File: src/rtl/cfg_bus_router_pkg.sv
// Shared configuration memory map: address type, region bases, default mask and error word,
// plus the router state encoding and region decode helper.
package cfg_bus_router_pkg;

    typedef logic [15:0] cfg_addr_t;

    localparam logic [3:0] REGION_PC         = 4'h0;
    localparam logic [3:0] REGION_HD_MEM     = 4'h1;
    localparam logic [3:0] REGION_SMI        = 4'h2;
    localparam logic [3:0] REGION_IMEM       = 4'h3;
    localparam logic [3:0] REGION_OFFSET_CNT = 4'h4;
    localparam logic [3:0] REGION_PREPROC    = 4'h5;
    localparam logic [3:0] REGION_IO_CFG     = 4'h6;
    localparam logic [3:0] REGION_DMA        = 4'h7;
    localparam logic [3:0] REGION_IRQ        = 4'h8;
    localparam logic [3:0] REGION_PERF       = 4'h9;
    localparam logic [3:0] REGION_DEBUG      = 4'hA;
    localparam logic [3:0] REGION_CTRL       = 4'hB;
    localparam logic [3:0] REGION_STATUS     = 4'hC;

    localparam logic [15:0] CFG_REGION_MASK = 16'h1FFF;
    localparam logic [31:0] CFG_ERR_RDATA   = 32'hBADC_AB1E;

    typedef enum logic [1:0] {IDLE, FWD, WAIT, RESP} router_state_e;

    function automatic logic [3:0] region_of(cfg_addr_t addr);
        return addr[15:12];
    endfunction

endpackage

File: src/rtl/cfg_bus_router_if.sv
// Config bus bundle: master-side request/response plus the 16-way slave fan-out.
// The router uses the slave modport; the environment (config master and slaves) uses master.
interface cfg_bus_router_if #(
    parameter int unsigned DATA_WIDTH = 32
);
    import cfg_bus_router_pkg::*;

    logic                       mst_req;
    logic                       mst_gnt;
    cfg_addr_t                  mst_addr;
    logic                       mst_we;
    logic [DATA_WIDTH-1:0]      mst_wdata;
    logic                       mst_rvalid;
    logic [DATA_WIDTH-1:0]      mst_rdata;
    logic                       mst_err;

    logic [15:0]                slv_req;
    logic [15:0]                slv_gnt;
    logic [11:0]                slv_addr;
    logic                       slv_we;
    logic [DATA_WIDTH-1:0]      slv_wdata;
    logic [15:0]                slv_rvalid;
    logic [16*DATA_WIDTH-1:0]   slv_rdata;

    modport slave (
        input  mst_req, mst_addr, mst_we, mst_wdata,
        output mst_gnt, mst_rvalid, mst_rdata, mst_err,
        output slv_req, slv_addr, slv_we, slv_wdata,
        input  slv_gnt, slv_rvalid, slv_rdata
    );

    modport master (
        output mst_req, mst_addr, mst_we, mst_wdata,
        input  mst_gnt, mst_rvalid, mst_rdata, mst_err,
        input  slv_req, slv_addr, slv_we, slv_wdata,
        output slv_gnt, slv_rvalid, slv_rdata
    );

endinterface

File: src/rtl/cfg_bus_router.sv
// Single-master config bus router: decodes addr[15:12], forwards one transaction at a time
// to the selected slave and always returns a response (data, ack or error on unmapped/timeout).
module cfg_bus_router
    import cfg_bus_router_pkg::*;
#(
    parameter int unsigned           DATA_WIDTH     = 32,
    parameter logic [15:0]           REGION_MASK    = CFG_REGION_MASK,
    parameter int unsigned           TIMEOUT_CYCLES = 16,
    parameter logic [DATA_WIDTH-1:0] ERR_RDATA      = DATA_WIDTH'(CFG_ERR_RDATA)
) (
    input  logic             clk_i,
    input  logic             rst_ni,
    cfg_bus_router_if.slave  bus
);

    localparam int unsigned     CNT_W   = $clog2(TIMEOUT_CYCLES);
    localparam logic [CNT_W-1:0] TO_LAST = CNT_W'(TIMEOUT_CYCLES - 1);

    router_state_e          state_reg,  state_next;
    logic [3:0]             region_reg, region_next;
    logic [11:0]            offset_reg, offset_next;
    logic                   we_reg,     we_next;
    logic [DATA_WIDTH-1:0]  wdata_reg,  wdata_next;
    logic [CNT_W-1:0]       cnt_reg,    cnt_next;
    logic [DATA_WIDTH-1:0]  rdata_reg,  rdata_next;
    logic                   err_reg,    err_next;

    logic                   grant;
    logic [3:0]             req_region;
    logic                   sel_gnt;
    logic                   sel_rvalid;
    logic [DATA_WIDTH-1:0]  sel_rdata;
    logic                   timeout;

    assign grant      = (state_reg == IDLE) && bus.mst_req;
    assign req_region = region_of(bus.mst_addr);
    assign sel_gnt    = bus.slv_gnt[region_reg];
    assign sel_rvalid = bus.slv_rvalid[region_reg];
    assign sel_rdata  = bus.slv_rdata[region_reg*DATA_WIDTH +: DATA_WIDTH];
    assign timeout    = (cnt_reg == TO_LAST);

    always_comb begin
        state_next  = state_reg;
        region_next = region_reg;
        offset_next = offset_reg;
        we_next     = we_reg;
        wdata_next  = wdata_reg;
        cnt_next    = cnt_reg;
        rdata_next  = rdata_reg;
        err_next    = err_reg;

        case (state_reg)
            IDLE: begin
                if (grant) begin
                    region_next = req_region;
                    offset_next = bus.mst_addr[11:0];
                    we_next     = bus.mst_we;
                    wdata_next  = bus.mst_wdata;
                    cnt_next    = '0;
                    if (REGION_MASK[req_region]) begin
                        state_next = FWD;
                    end else begin
                        state_next = RESP;
                        rdata_next = ERR_RDATA;
                        err_next   = 1'b1;
                    end
                end
            end
            FWD: begin
                cnt_next = cnt_reg + 1'b1;
                // A same-cycle completion beats the timeout; a bare grant does not.
                if (sel_gnt && sel_rvalid) begin
                    state_next = RESP;
                    rdata_next = we_reg ? '0 : sel_rdata;
                    err_next   = 1'b0;
                end else if (timeout) begin
                    state_next = RESP;
                    rdata_next = ERR_RDATA;
                    err_next   = 1'b1;
                end else if (sel_gnt) begin
                    state_next = WAIT;
                end
            end
            WAIT: begin
                cnt_next = cnt_reg + 1'b1;
                if (sel_rvalid) begin
                    state_next = RESP;
                    rdata_next = we_reg ? '0 : sel_rdata;
                    err_next   = 1'b0;
                end else if (timeout) begin
                    state_next = RESP;
                    rdata_next = ERR_RDATA;
                    err_next   = 1'b1;
                end
            end
            RESP: begin
                state_next = IDLE;
            end
            default: begin
                state_next = IDLE;
            end
        endcase
    end

    always_ff @(posedge clk_i) begin
        if (!rst_ni) begin
            state_reg  <= IDLE;
            region_reg <= '0;
            offset_reg <= '0;
            we_reg     <= 1'b0;
            wdata_reg  <= '0;
            cnt_reg    <= '0;
            rdata_reg  <= '0;
            err_reg    <= 1'b0;
        end else begin
            state_reg  <= state_next;
            region_reg <= region_next;
            offset_reg <= offset_next;
            we_reg     <= we_next;
            wdata_reg  <= wdata_next;
            cnt_reg    <= cnt_next;
            rdata_reg  <= rdata_next;
            err_reg    <= err_next;
        end
    end

    assign bus.mst_gnt    = grant;
    assign bus.mst_rvalid = (state_reg == RESP);
    assign bus.mst_rdata  = rdata_reg;
    assign bus.mst_err    = err_reg;

    assign bus.slv_req    = (state_reg == FWD) ? (16'd1 << region_reg) : 16'd0;
    assign bus.slv_addr   = offset_reg;
    assign bus.slv_we     = we_reg;
    assign bus.slv_wdata  = wdata_reg;

endmodule

File: src/flat_wrapper.sv
// flat-port wrapper written by rule: the top's interface ports become plain ports
module cfg_bus_router_flat import cfg_bus_router_pkg::*;
#(
    parameter int unsigned           DATA_WIDTH     = 32,
    parameter logic [15:0]           REGION_MASK    = CFG_REGION_MASK,
    parameter int unsigned           TIMEOUT_CYCLES = 16,
    parameter logic [DATA_WIDTH-1:0] ERR_RDATA      = DATA_WIDTH'(CFG_ERR_RDATA)
)
  (clk_i, rst_ni, bus_mst_req, bus_mst_addr, bus_mst_we, bus_mst_wdata, bus_mst_gnt, bus_mst_rvalid, bus_mst_rdata, bus_mst_err, bus_slv_req, bus_slv_addr, bus_slv_we, bus_slv_wdata, bus_slv_gnt, bus_slv_rvalid, bus_slv_rdata);
  cfg_bus_router_if #(.DATA_WIDTH(DATA_WIDTH)) bus_i ();
  input  logic clk_i;
  input  logic rst_ni;
  input wire logic [$bits(bus_i.mst_req)-1:0] bus_mst_req;
  input wire logic [$bits(bus_i.mst_addr)-1:0] bus_mst_addr;
  input wire logic [$bits(bus_i.mst_we)-1:0] bus_mst_we;
  input wire logic [$bits(bus_i.mst_wdata)-1:0] bus_mst_wdata;
  output wire logic [$bits(bus_i.mst_gnt)-1:0] bus_mst_gnt;
  output wire logic [$bits(bus_i.mst_rvalid)-1:0] bus_mst_rvalid;
  output wire logic [$bits(bus_i.mst_rdata)-1:0] bus_mst_rdata;
  output wire logic [$bits(bus_i.mst_err)-1:0] bus_mst_err;
  output wire logic [$bits(bus_i.slv_req)-1:0] bus_slv_req;
  output wire logic [$bits(bus_i.slv_addr)-1:0] bus_slv_addr;
  output wire logic [$bits(bus_i.slv_we)-1:0] bus_slv_we;
  output wire logic [$bits(bus_i.slv_wdata)-1:0] bus_slv_wdata;
  input wire logic [$bits(bus_i.slv_gnt)-1:0] bus_slv_gnt;
  input wire logic [$bits(bus_i.slv_rvalid)-1:0] bus_slv_rvalid;
  input wire logic [$bits(bus_i.slv_rdata)-1:0] bus_slv_rdata;
  assign bus_i.mst_req = bus_mst_req;
  assign bus_i.mst_addr = bus_mst_addr;
  assign bus_i.mst_we = bus_mst_we;
  assign bus_i.mst_wdata = bus_mst_wdata;
  assign bus_mst_gnt = bus_i.mst_gnt;
  assign bus_mst_rvalid = bus_i.mst_rvalid;
  assign bus_mst_rdata = bus_i.mst_rdata;
  assign bus_mst_err = bus_i.mst_err;
  assign bus_slv_req = bus_i.slv_req;
  assign bus_slv_addr = bus_i.slv_addr;
  assign bus_slv_we = bus_i.slv_we;
  assign bus_slv_wdata = bus_i.slv_wdata;
  assign bus_i.slv_gnt = bus_slv_gnt;
  assign bus_i.slv_rvalid = bus_slv_rvalid;
  assign bus_i.slv_rdata = bus_slv_rdata;
  cfg_bus_router #(.DATA_WIDTH(DATA_WIDTH), .REGION_MASK(REGION_MASK), .TIMEOUT_CYCLES(TIMEOUT_CYCLES), .ERR_RDATA(ERR_RDATA)) u_core (.clk_i(clk_i), .rst_ni(rst_ni), .bus(bus_i));
endmodule
File: config.mk
export PLATFORM = asap7
export DESIGN_NAME = cfg_bus_router_flat
export DESIGN_NICKNAME = d
export VERILOG_FILES = /design/src/rtl/cfg_bus_router_pkg.sv /design/src/rtl/cfg_bus_router_if.sv /design/src/rtl/cfg_bus_router.sv /design/src/flat_wrapper.sv
export SDC_FILE = /design/constraint.sdc
export NUM_CORES = 1
export LEC_CHECK = 0
export BUFFER_PORTS_ARGS = -buffer_cell BUFx2_ASAP7_75t_R
export CORE_AREA = 3 3 20.6 20.8
export CORNER = BC
export DETAILED_ROUTE_END_ITERATION = 7
export DIE_AREA = 0 0 23.6 23.8
export GPL_ROUTABILITY_DRIVEN = 0
export GPL_TIMING_DRIVEN = 0
export PLACE_DENSITY = 0.79
export SYNTH_ARGS = -nofsm -noshare
export SYNTH_HDL_FRONTEND = slang
export SYNTH_SLANG_ARGS = --single-unit
File: constraint.sdc
# times in ps, capacitances in fF
create_clock -name clk_i -period 313 [get_ports clk_i]
set_input_delay 62.6 -clock clk_i [delete_from_list [all_inputs] [get_ports clk_i]]
set_output_delay 62.6 -clock clk_i [all_outputs]
set_load 0.5 [all_outputs]
==> out/metrics.csv, run 1 <==
stage,metric,value,unit
detailed_routing,vias,16400,
pwr,total_power,0.00298,W
timing,min_period,303,ps
floorplanning,num_rows,65,
worst_hold_path,min_path_type,primary input to flop,
layout,fillerInstances,1875,
layout,layout_commonest_cell,BUFx2,
clock_tree,clk_transition_reported_paths,23,ps
clock_tree,clockRootBuffer,BUFx4,
layout,fin_nets,2475,
detailed_routing,wl_per_cell,4.17,um
logic_synthesis,ys_types,38,
setup_path,cp.required,250,ps
timing,finClkSkew,4.33,ps
setup_path,critPathCaptureType,output pin,
global_route,grt_pass1_wl,11000,um
layout,multi_input_area,89.1,um^2
floorplanning,design.core.area,308,um^2
setup_path,worstSetupPathType,flop to output pin,
timing,fmax,3300,MHz
timing,worst_pin_slew,77.3,ps
detailed_routing,dr.pass1.iters,4,
global_route,overflow,0,
flow_run,cap_violations,0,
setup_path,r2r-start,u_core.region_reg[1],
clock_tree,cts_max_level,3,
detailed_routing,postRouteAntennaNets,0,
logic_synthesis,ys_ff_latch,88,
setup_path,slowest_delay,42,ps
setup_path,crit_fanout,19,
timing,setup_viol,0,
global_route,grt.total_usage,17.0,%
floorplanning,ios,692,
setup_path,worst_path_max_delay_cell,DFFHQNx1,
clock_tree,clock_path_buffers,2,
setup_path,crit_path_start_kind,flop,
worst_hold_path,holdPathEnd,u_core.bus.mst_err,
timing,fin_setup_tns,0,ps
logic_synthesis,seq_area_frac_synth,19.9,%
pwr,p_leak,114,nW
setup_path,rrSetupSlack,25,ps
floorplanning,dieArea,562,um^2
place,dpl_cell_area,183,um^2
worst_hold_path,min-delay-start,rst_ni,
global_route,grt_start_max_net_pins,29,
setup_path,cp_cell_sequence,BUFx3 -> INVx4 -> AND2x2 -> BUFx3 -> AND2x2 -> BUFx2,
floorplanning,fp.dieW,23.6,um
pwr,ir_drop,0.00438,V
layout,area_growth,43.5,%
logic_synthesis,ys.flop_type,DFFHQNx1,
layout,final_cell_area,185,um^2
setup_path,r2r-end,u_core.bus.mst_rdata[19],
logic_synthesis,synth_comb_area_leader,compound AO/OA/AOI/OAI gates,
outcome,status,finished clean,
floorplanning,chipHeight,23.8,um
place,port_buffers,691,
timing,final-max-slew-violation-count,0,
logic_synthesis,synth-compound-area-share,46.8,%
global_route,grt_pass1_vias,14900,
logic_synthesis,synth_area,129,um^2
setup_path,worstRegToRegCells,11,
place,place_hpwl,7490,um
clock_tree,cts_tree,built,
floorplanning,initial_core_util,41.9,%
setup_path,cp.arrival,241,ps
detailed_routing,drt_iter0_drc,546,
logic_synthesis,netlist_instances,1187,
detailed_routing,drc,0,
clock_tree,numCtsBuffers,9,
logic_synthesis,synth_nets,1783,
clock_tree,cts_sinks,88,
timing,slew_headroom,75.9,%
timing,period_share,96.9,%
layout,num_antenna_cells,0,
timing,rsz0062_at_grt,no,
layout,mostFrequentLayoutCells,"BUFx2, AO21x1, AND2x2",
worst_hold_path,hold-path-cell-count,3,
logic_synthesis,synth-adder-area-share,0,%
timing,hold_viol,0,
logic_synthesis,async_flop_share,0,%
pwr,pwr_density_cell,16100,mW/mm^2
logic_synthesis,syn_area_per_cell,0.109,um^2
logic_synthesis,ys_warn_count,1,
detailed_routing,wl,8400,um
clock_tree,clk_latency,51,ps
layout,drive_gt1_share,59.6,%
layout,regArea,25.7,um^2
logic_synthesis,synth_xor_area_share,0,%
logic_synthesis,yosys.area_share.simple,22.3,%
detailed_routing,avgViaCountPerCell,8.14,
-- power by group --
part	switching, W	internal [W]	leakage [nW]
clock	0.000186	0.0000933	1.40
combinational	0.000965	0.00106	98.4
sequential	0.0000563	0.000619	14.2
-- through the flow --
step	std cells	setup slack (ps)	util [%]	hold WS, ps
finish	2014	9.62	60.0	38.8
global route	2014	2.46	60.0	38.1
CTS	2015	5.37	60.1	35.9
detailed placement	2008	22.5	59.4	40.9
global placement	2008	21.6	59.4	40.6
floorplan	1187	59.7	-	39.1
-- Yosys cell counts (all sizes together), types with 7 or more instances --
library cell | n | share of area (%)
AO21 | 295 | 20
DFFHQN | 88 | 20
NOR2 | 9 | 0.66
OA211 | 81 | 7.3
OA21 | 14 | 1.1
BUF | 132 | 7.9
INV | 90 | 3.1
OR2 | 26 | 1.8
AND2 | 156 | 11
NAND2 | 19 | 1.3
AND4 | 7 | 0.55
OR3 | 52 | 3.5
AO32 | 13 | 1.2
AND3 | 51 | 3.5
AO221 | 124 | 14
-- timing repair --
action | 4_1_cts | 5_1_grt
setup endpoints to repair | 16 | 12
setup buffers | 0 | 0
resized for setup | 1 | 3
hold endpoints to repair | 0 | 0
hold buffers | 0 | 0
-- layer usage --
layer	global-route usage [%]	routed length, um
M2	28.1	2130
M3	27.1	3040
M4	15.9	1960
M5	14.2	1240
M6	0.571	34
M7	0	0
-- cells by family (layout without fill, tap and decap cells) --
logic type,count (synthesis),after routing
AOI/OAI and AO/OA,553,553
and+or+nand+nor,324,324
buffers and inverters,222,919
DFF,88,88
-- critical path, delay by kind of cell, from the launching register on --
family                 cells  cell delay (ps)
DFF                        1               42
buffers and inverters      4               83
and+or+nand+nor            2               54
-- worst max-delay path by stage --
stage | to | startpoint
after floorplan | u_core.bus.mst_rdata[12] | bus_slv_gnt[14]
after global placement | bus_slv_req[5] | u_core.region_reg[2]
after detailed placement | u_core.bus.mst_rdata[15] | u_core.region_reg[0]
after CTS | bus_slv_req[7] | u_core.region_reg[0]
after global routing | bus_slv_req[13] | u_core.region_reg[0]
final | bus_slv_req[5] | u_core.region_reg[0]
-- cell type report --
class | count | share of cell area, %
Sequential cell | 88 | 13.9
Inverter | 90 | 2.18
Clock inverter | 7 | 0.875
Clock buffer | 9 | 0.497
Multi-Input combinational cell | 877 | 48.2
Buffer | 122 | 5.11
Tap cell | 130 | 2.05
Timing Repair Buffer | 691 | 27.2
(Power assumes the default switching activity.)
==> run 2: changes to the inputs <==
--- a/config.mk
+++ b/config.mk
@@ -6,13 +6,14 @@
 export NUM_CORES = 1
 export LEC_CHECK = 0
 export BUFFER_PORTS_ARGS = -buffer_cell BUFx2_ASAP7_75t_R
-export CORE_AREA = 3 3 20.6 20.8
+export CORE_ASPECT_RATIO = 1.2
+export CORE_MARGIN = 3
+export CORE_UTILIZATION = 30
 export CORNER = BC
 export DETAILED_ROUTE_END_ITERATION = 7
-export DIE_AREA = 0 0 23.6 23.8
-export GPL_ROUTABILITY_DRIVEN = 0
+export GPL_ROUTABILITY_DRIVEN = 1
 export GPL_TIMING_DRIVEN = 0
-export PLACE_DENSITY = 0.79
+export SETUP_SLACK_MARGIN = 15.0
 export SYNTH_ARGS = -nofsm -noshare
 export SYNTH_HDL_FRONTEND = slang
 export SYNTH_SLANG_ARGS = --single-unit
==> run 2 against run 1 <==
  * Register-to-register slack hardly changed
  * Clock power is 34% higher
  * Critical path depth is 2 higher
  * Hold slack better by 2.5 ps
  * Clock skew is 2.0 ps lower
  * Utilization is 15 points lower
  * Maximum frequency is 3.2% higher
  * Worst setup slack better by 9.4 ps
  * Die area is 27% higher
  * Largest power group unchanged
==> out/metrics.csv, run 2 (synthesis results as in run 1) <==
stage,metric,value,unit
outcome,status,finished clean,
timing,worst_hold_slack,41.3,ps
setup_path,critPathCaptureType,output pin,
setup_path,crit_path_start_kind,flop,
clock_tree,cts_max_level,3,
layout,area_growth,46.3,%
setup_path,worstSetupPathType,flop to output pin,
timing,min_period,294,ps
floorplanning,dieArea,715,um^2
timing,rsz0062_at_grt,yes,
floorplanning,num_rows,83,
detailed_routing,wl_per_cell,4.23,um
layout,stdcell_count,2065,
floorplanning,ios,692,
timing,slew_headroom,83.2,%
pwr,p_leak,118,nW
global_route,busiest_layer,M2,
clock_tree,cts_tree,built,
place,pre_cts_ws,12.3,ps
detailed_routing,drt_iter0_drc,507,
detailed_routing,drc,0,
place,gp_congestion,0.642,
setup_path,cp.arrival,231,ps
layout,num_antenna_cells,0,
floorplanning,chipHeight,28.7,um
floorplanning,fp.dieW,24.9,um
worst_hold_path,min_path_type,flop to flop,
detailed_routing,wl,8730,um
floorplanning,initial_core_util,30.5,%
detailed_routing,postRouteAntennaNets,0,
global_route,grt_use_m2,24.7,%
detailed_routing,avgViaCountPerCell,7.77,
timing,setup_viol,0,
layout,fin_nets,2491,
timing,worst_slack,19.0,ps
pwr,total_power,0.00315,W
global_route,grt_use_m4,12.5,%
timing,final-max-slew-violation-count,0,
place,dp_cells,2044,
global_route,overflow,0,
global_route,grt.total_usage,13.9,%
pwr,pwr_density_cell,16700,mW/mm^2
clock_tree,clock_path_buffers,2,
global_route,grt_start_max_net_pins,20,
clock_tree,clockRootBuffer,BUFx8,
detailed_routing,dr.pass1.iters,4,
layout,layout_commonest_cell,BUFx2,
pwr,ir_drop,0.00569,V
global_route,grt_pass1_vias,14900,
place,place_hpwl,7630,um
global_route,grt_pass1_wl,11300,um
clock_tree,clk_transition_reported_paths,14,ps
timing,hold_viol,0,
timing,fmax,3400,MHz
timing,worst_pin_slew,53.8,ps
setup_path,cp.required,250,ps
clock_tree,cts_sinks,88,
place,port_buffers,691,
timing,finClkSkew,2.31,ps
clock_tree,clk_latency,44,ps
layout,mostFrequentLayoutCells,"BUFx2, AO21x1, AND2x2",
clock_tree,numCtsBuffers,9,
setup_path,crit_fanout,10,
flow_run,cap_violations,0,
detailed_routing,vias,16000,
floorplanning,design.core.area,422,um^2
layout,drive_gt1_share,60.2,%
timing,period_share,93.9,%
timing,fin_setup_tns,0,ps
global_route,use_m3,22.0,%
## run 2: report_power, final
part	leakage, nW	switching [W]	internal, W
combinational	101	0.000993	0.00110
sequential	14.3	0.0000573	0.000623
clock	2.36	0.000165	0.000211
total	118	0.00122	0.00193
## run 2: worst max-delay path, stage by stage (launching register included)
cell and delay [ps]:
DFFHQNx1 43, BUFx6f 20, INVx4 11, BUFx6f 17, AND2x4 19, BUFx6f 15
BUFx12f 15, AND4x1 22, BUFx2 14
## run 2: path summary, 6_finish.rpt
kind	start	end	slack (ps)	cells after the start
hold reg to reg	u_core.bus.mst_err	u_core.bus.mst_err	41	1
setup / recovery	u_core.region_reg[0]	bus_slv_req[13]	19	8
hold / removal	u_core.bus.mst_err	u_core.bus.mst_err	41	1
setup reg to reg	u_core.region_reg[1]	u_core.bus.mst_rdata[4]	25	10
## run 2: cell type report
cell class,count,area [um^2]
fillers,2505,234
multi-input cells,877,89.2
repair buffers,698,51.0
flip-flops and latches,88,25.7
plain buffers,131,11.2
well taps,166,4.84
inverters,90,4.04
clock buffers,13,2.43
clock inverters,2,0.219
## run 2: what timing repair did
action                     in CTS  in global routing
hold buffers                    0                  0
resized for setup              36                 15
setup endpoints to repair      16                 22
setup buffers                   1                  5
gates cloned                    0                  1
pin swaps                       0                  1
## run 2: per-layer routing
| layer | share of wire [%] | vias to the layer above | wire length [um] |
|---|---|---|---|
| M2 | 29 | 8058 | 2570 |
| M7 | 0 | - | 0 |
| M4 | 21 | 443 | 1820 |
| M5 | 13 | 0 | 1160 |
| M3 | 36 | 1712 | 3190 |
| M6 | 0 | 0 | 0 |
| M1 | - | 5825 | - |
## run 2: through the flow
| stage | cell area [um^2] | utilization [%] |
|---|---|---|
| global route | 189 | 44.7 |
| detailed placement | 184 | 43.6 |
| finish | 189 | 44.7 |
| CTS | 188 | 44.5 |
| global placement | 184 | 43.6 |
| floorplan | 129 | - |
==> run 3: changes to the inputs <==
--- a/config.mk
+++ b/config.mk
@@ -5,6 +5,7 @@
 export SDC_FILE = /design/constraint.sdc
 export NUM_CORES = 1
 export LEC_CHECK = 0
+export ABC_AREA = 1
 export BUFFER_PORTS_ARGS = -buffer_cell BUFx2_ASAP7_75t_R
 export CORE_ASPECT_RATIO = 1.2
 export CORE_MARGIN = 3
==> run 3 against run 2 <==
  * Critical path type unchanged
  * Clock power down 6.1%
  * Routed wire length is 1.9% higher
  * Register-to-register slack improved by 4 ps
  * Highest routed layer is now M7
  * Sequential share of layout area shrank 0.97 points
  * Sequential power grew 1%
  * Hold slack worse by 4.5 ps
  * Worst setup slack improved by 2.5 ps
==> out/metrics.csv, run 3 <==
stage,metric,value,unit
setup_path,worstRegToRegCells,11,
pwr,switching_power,0.00184,W
logic_synthesis,ys_warn_count,1,
global_route,grt.total_usage,13.1,%
setup_path,crit_fanout,10,
detailed_routing,drc,0,
timing,finClkSkew,4.03,ps
layout,mostFrequentLayoutCells,"BUFx2, AOI21x1, AOI22x1",
timing,worst_pin_slew,82.3,ps
timing,fmax,3430,MHz
clock_tree,ctsHoldBuffers,0,
logic_synthesis,ys_types,30,
detailed_routing,wl_per_cell,4.27,um
worst_hold_path,holdPathEnd,u_core.bus.mst_rdata[15],
logic_synthesis,async_flop_share,0,%
layout,fillerInstances,2677,
logic_synthesis,netlist_instances,1198,
layout,multi_input_area,102,um^2
layout,fin_nets,2500,
logic_synthesis,ys_ff_latch,88,
detailed_routing,vias,16100,
logic_synthesis,synth-compound-area-share,56.9,%
detailed_routing,avgViaCountPerCell,7.72,
floorplanning,ios,692,
clock_tree,clockRootBuffer,BUFx8,
setup_path,critPathCaptureType,output pin,
layout,regArea,25.7,um^2
worst_hold_path,min-delay-start,u_core.bus.mst_rdata[15],
logic_synthesis,yosys.area_share.simple,14.1,%
flow_run,cap_violations,0,
timing,period_share,93.1,%
layout,area_growth,41.7,%
place,place_hpwl,7950,um
clock_tree,cts_tree,built,
logic_synthesis,netlist_top_cells_count,"AOI21x1, AOI22x1, INVx1, OAI21x1, AO22x1",
detailed_routing,postRouteAntennaNets,0,
outcome,status,finished clean,
setup_path,r2r-start,u_core.region_reg[0],
global_route,overflow,0,
pwr,p_leak,119,nW
pwr,ir_drop,0.00559,V
floorplanning,chipHeight,29.9,um
place,gp_congestion,0.638,
detailed_routing,wl_m3,3350,um
logic_synthesis,synth_top_area_share,17.9,%
layout,drive_gt1_share,50.4,%
logic_synthesis,synth_xor_area_share,0,%
pwr,intPower,0.00186,W
logic_synthesis,synth_nets,1794,
timing,setup_viol,0,
clock_tree,clock_path_buffers,2,
pwr,swShare,49.7,%
logic_synthesis,seq_area_frac_synth,17.9,%
global_route,grt_start_max_net_pins,19,
setup_path,crit_path_start_kind,flop,
detailed_routing,dr.pass1.iters,4,
logic_synthesis,synth-adder-area-share,0,%
clock_tree,cts_max_level,3,
floorplanning,num_rows,87,
clock_tree,clk_transition_reported_paths,16,ps
detailed_routing,wl_m4,1650,um
setup_path,cp.arrival,229,ps
timing,final-max-slew-violation-count,0,
pwr,p_comb_share,71.9,%
pwr,pwr_density_cell,18200,mW/mm^2
clock_tree,cts_sinks,88,
setup_path,worstSetupPathType,flop to output pin,
detailed_routing,drt_iter0_drc,237,
setup_path,r2r-end,u_core.bus.mst_rdata[29],
setup_path,rrSetupSlack,29,ps
clock_tree,clk_latency,45,ps
setup_path,cp.required,250,ps
timing,slew_headroom,74.3,%
layout,layout_commonest_cell,BUFx2,
logic_synthesis,ys.flop_type,DFFHQNx1,
pwr,clkPwrFrac,9.5,%
logic_synthesis,synth_top_area_cell,DFFHQNx1,
timing,hold_viol,0,
layout,num_antenna_cells,0,
timing,rsz0062_at_grt,no,
floorplanning,fp.dieW,26.0,um
place,port_buffers,690,
detailed_routing,m2Wirelength,2550,um
worst_hold_path,hold-path-cell-count,1,
pwr,sequentialPowerShare,18.6,%
global_route,grt_pass1_wl,11600,um
timing,fin_setup_tns,0,ps
floorplanning,dieArea,777,um^2
global_route,grt_pass1_vias,15200,
floorplanning,initial_core_util,30.6,%
timing,min_period,292,ps
logic_synthesis,synth_comb_area_leader,compound AO/OA/AOI/OAI gates,
clock_tree,numCtsBuffers,9,
worst_hold_path,min_path_type,flop to flop,
logic_synthesis,synth_area,143,um^2
floorplanning,design.core.area,468,um^2
layout,final_util,43.4,%
detailed_routing,wl,8890,um
logic_synthesis,synth_area_leaders,"DFFHQNx1, AOI22x1, AOI21x1, AO22x1, OAI21x1",
logic_synthesis,syn_area_per_cell,0.120,um^2
[run 3: final cells by class]
cell class / instances / area share, %
repair buffers: 695 / 25.0
flip-flops and latches: 88 / 12.6
clock buffers: 9 / 0.775
plain buffers: 123 / 5.15
multi-input cells: 848 / 50.2
clock inverters: 7 / 0.725
inverters: 139 / 3.08
well taps: 174 / 2.50
[run 3: power by group through the flow]
stage                     clock network (W)  logic [W]  registers (W)
after detailed placement                  0    0.00264       0.000704
after global routing               0.000369    0.00277       0.000694
final                              0.000353    0.00266       0.000689
after global placement                    0    0.00262       0.000703
after CTS                          0.000355    0.00266       0.000689
after floorplan                           0    0.00198       0.000699
[run 3: how the worst max path moves through the flow]
stage                               startpoint                        to  slack (ps)
after floorplan           u_core.region_reg[0]  u_core.bus.mst_rdata[11]          61
after global placement    u_core.region_reg[2]            bus_slv_req[6]          28
after detailed placement  u_core.region_reg[0]  u_core.bus.mst_rdata[27]          28
after CTS                 u_core.region_reg[2]           bus_slv_req[14]          15
after global routing      u_core.region_reg[3]            bus_slv_req[8]          15
final                     u_core.region_reg[3]           bus_slv_req[14]          21
[run 3: worst max-delay path: stages, from the launching register on]
cell and delay (ps):
DFFHQNx1 49, INVx2 18, BUFx3 25, BUFx4f 23, AND3x4 29, AND3x1 21, BUFx2 15
[run 3: metal layers]
layer  up-vias  GRT usage (%)  share of wire (%)
M1        5879              -                  -
M2        8228           21.8                 29
M3        1390           21.5                 38
M4         539           11.5                 19
M5          30           10.7                 14
M6          10          0.384               0.43
M7           -          0.408               0.35
[run 3: logic make-up (layout without fill, tap and decap cells)]
| kind of cell | count (synthesis) | count (layout) |
|---|---|---|
| compound gates | 662 | 662 |
| buf+inv | 262 | 973 |
| flops | 88 | 88 |
| simple gates | 186 | 186 |
[run 3: per-stage QoR]
| step | cells | setup WS (ps) | cell area [um^2] | hold slack, ps | total power, W |
|---|---|---|---|---|---|
| 6_report | 2083 | 21.5 | 203 | 36.8 | 0.00370 |
| 3_5_place_dp | 2062 | 28.3 | 199 | 36.7 | 0.00334 |
| 2_1_floorplan | 1198 | 61.0 | 143 | 35.2 | 0.00268 |
| 3_3_place_gp | 2062 | 27.6 | 199 | 36.0 | 0.00332 |
| 5_1_grt | 2083 | 15.0 | 203 | 38.0 | 0.00383 |
| 4_1_cts | 2080 | 15.0 | 203 | 37.0 | 0.00370 |
[run 3: repair_timing]
| item | 4_1_cts | 5_1_grt |
|---|---|---|
| setup endpoints to repair | 16 | 16 |
| pin swaps | 1 | 1 |
| resized for setup | 29 | 11 |
| setup buffers | 2 | 3 |
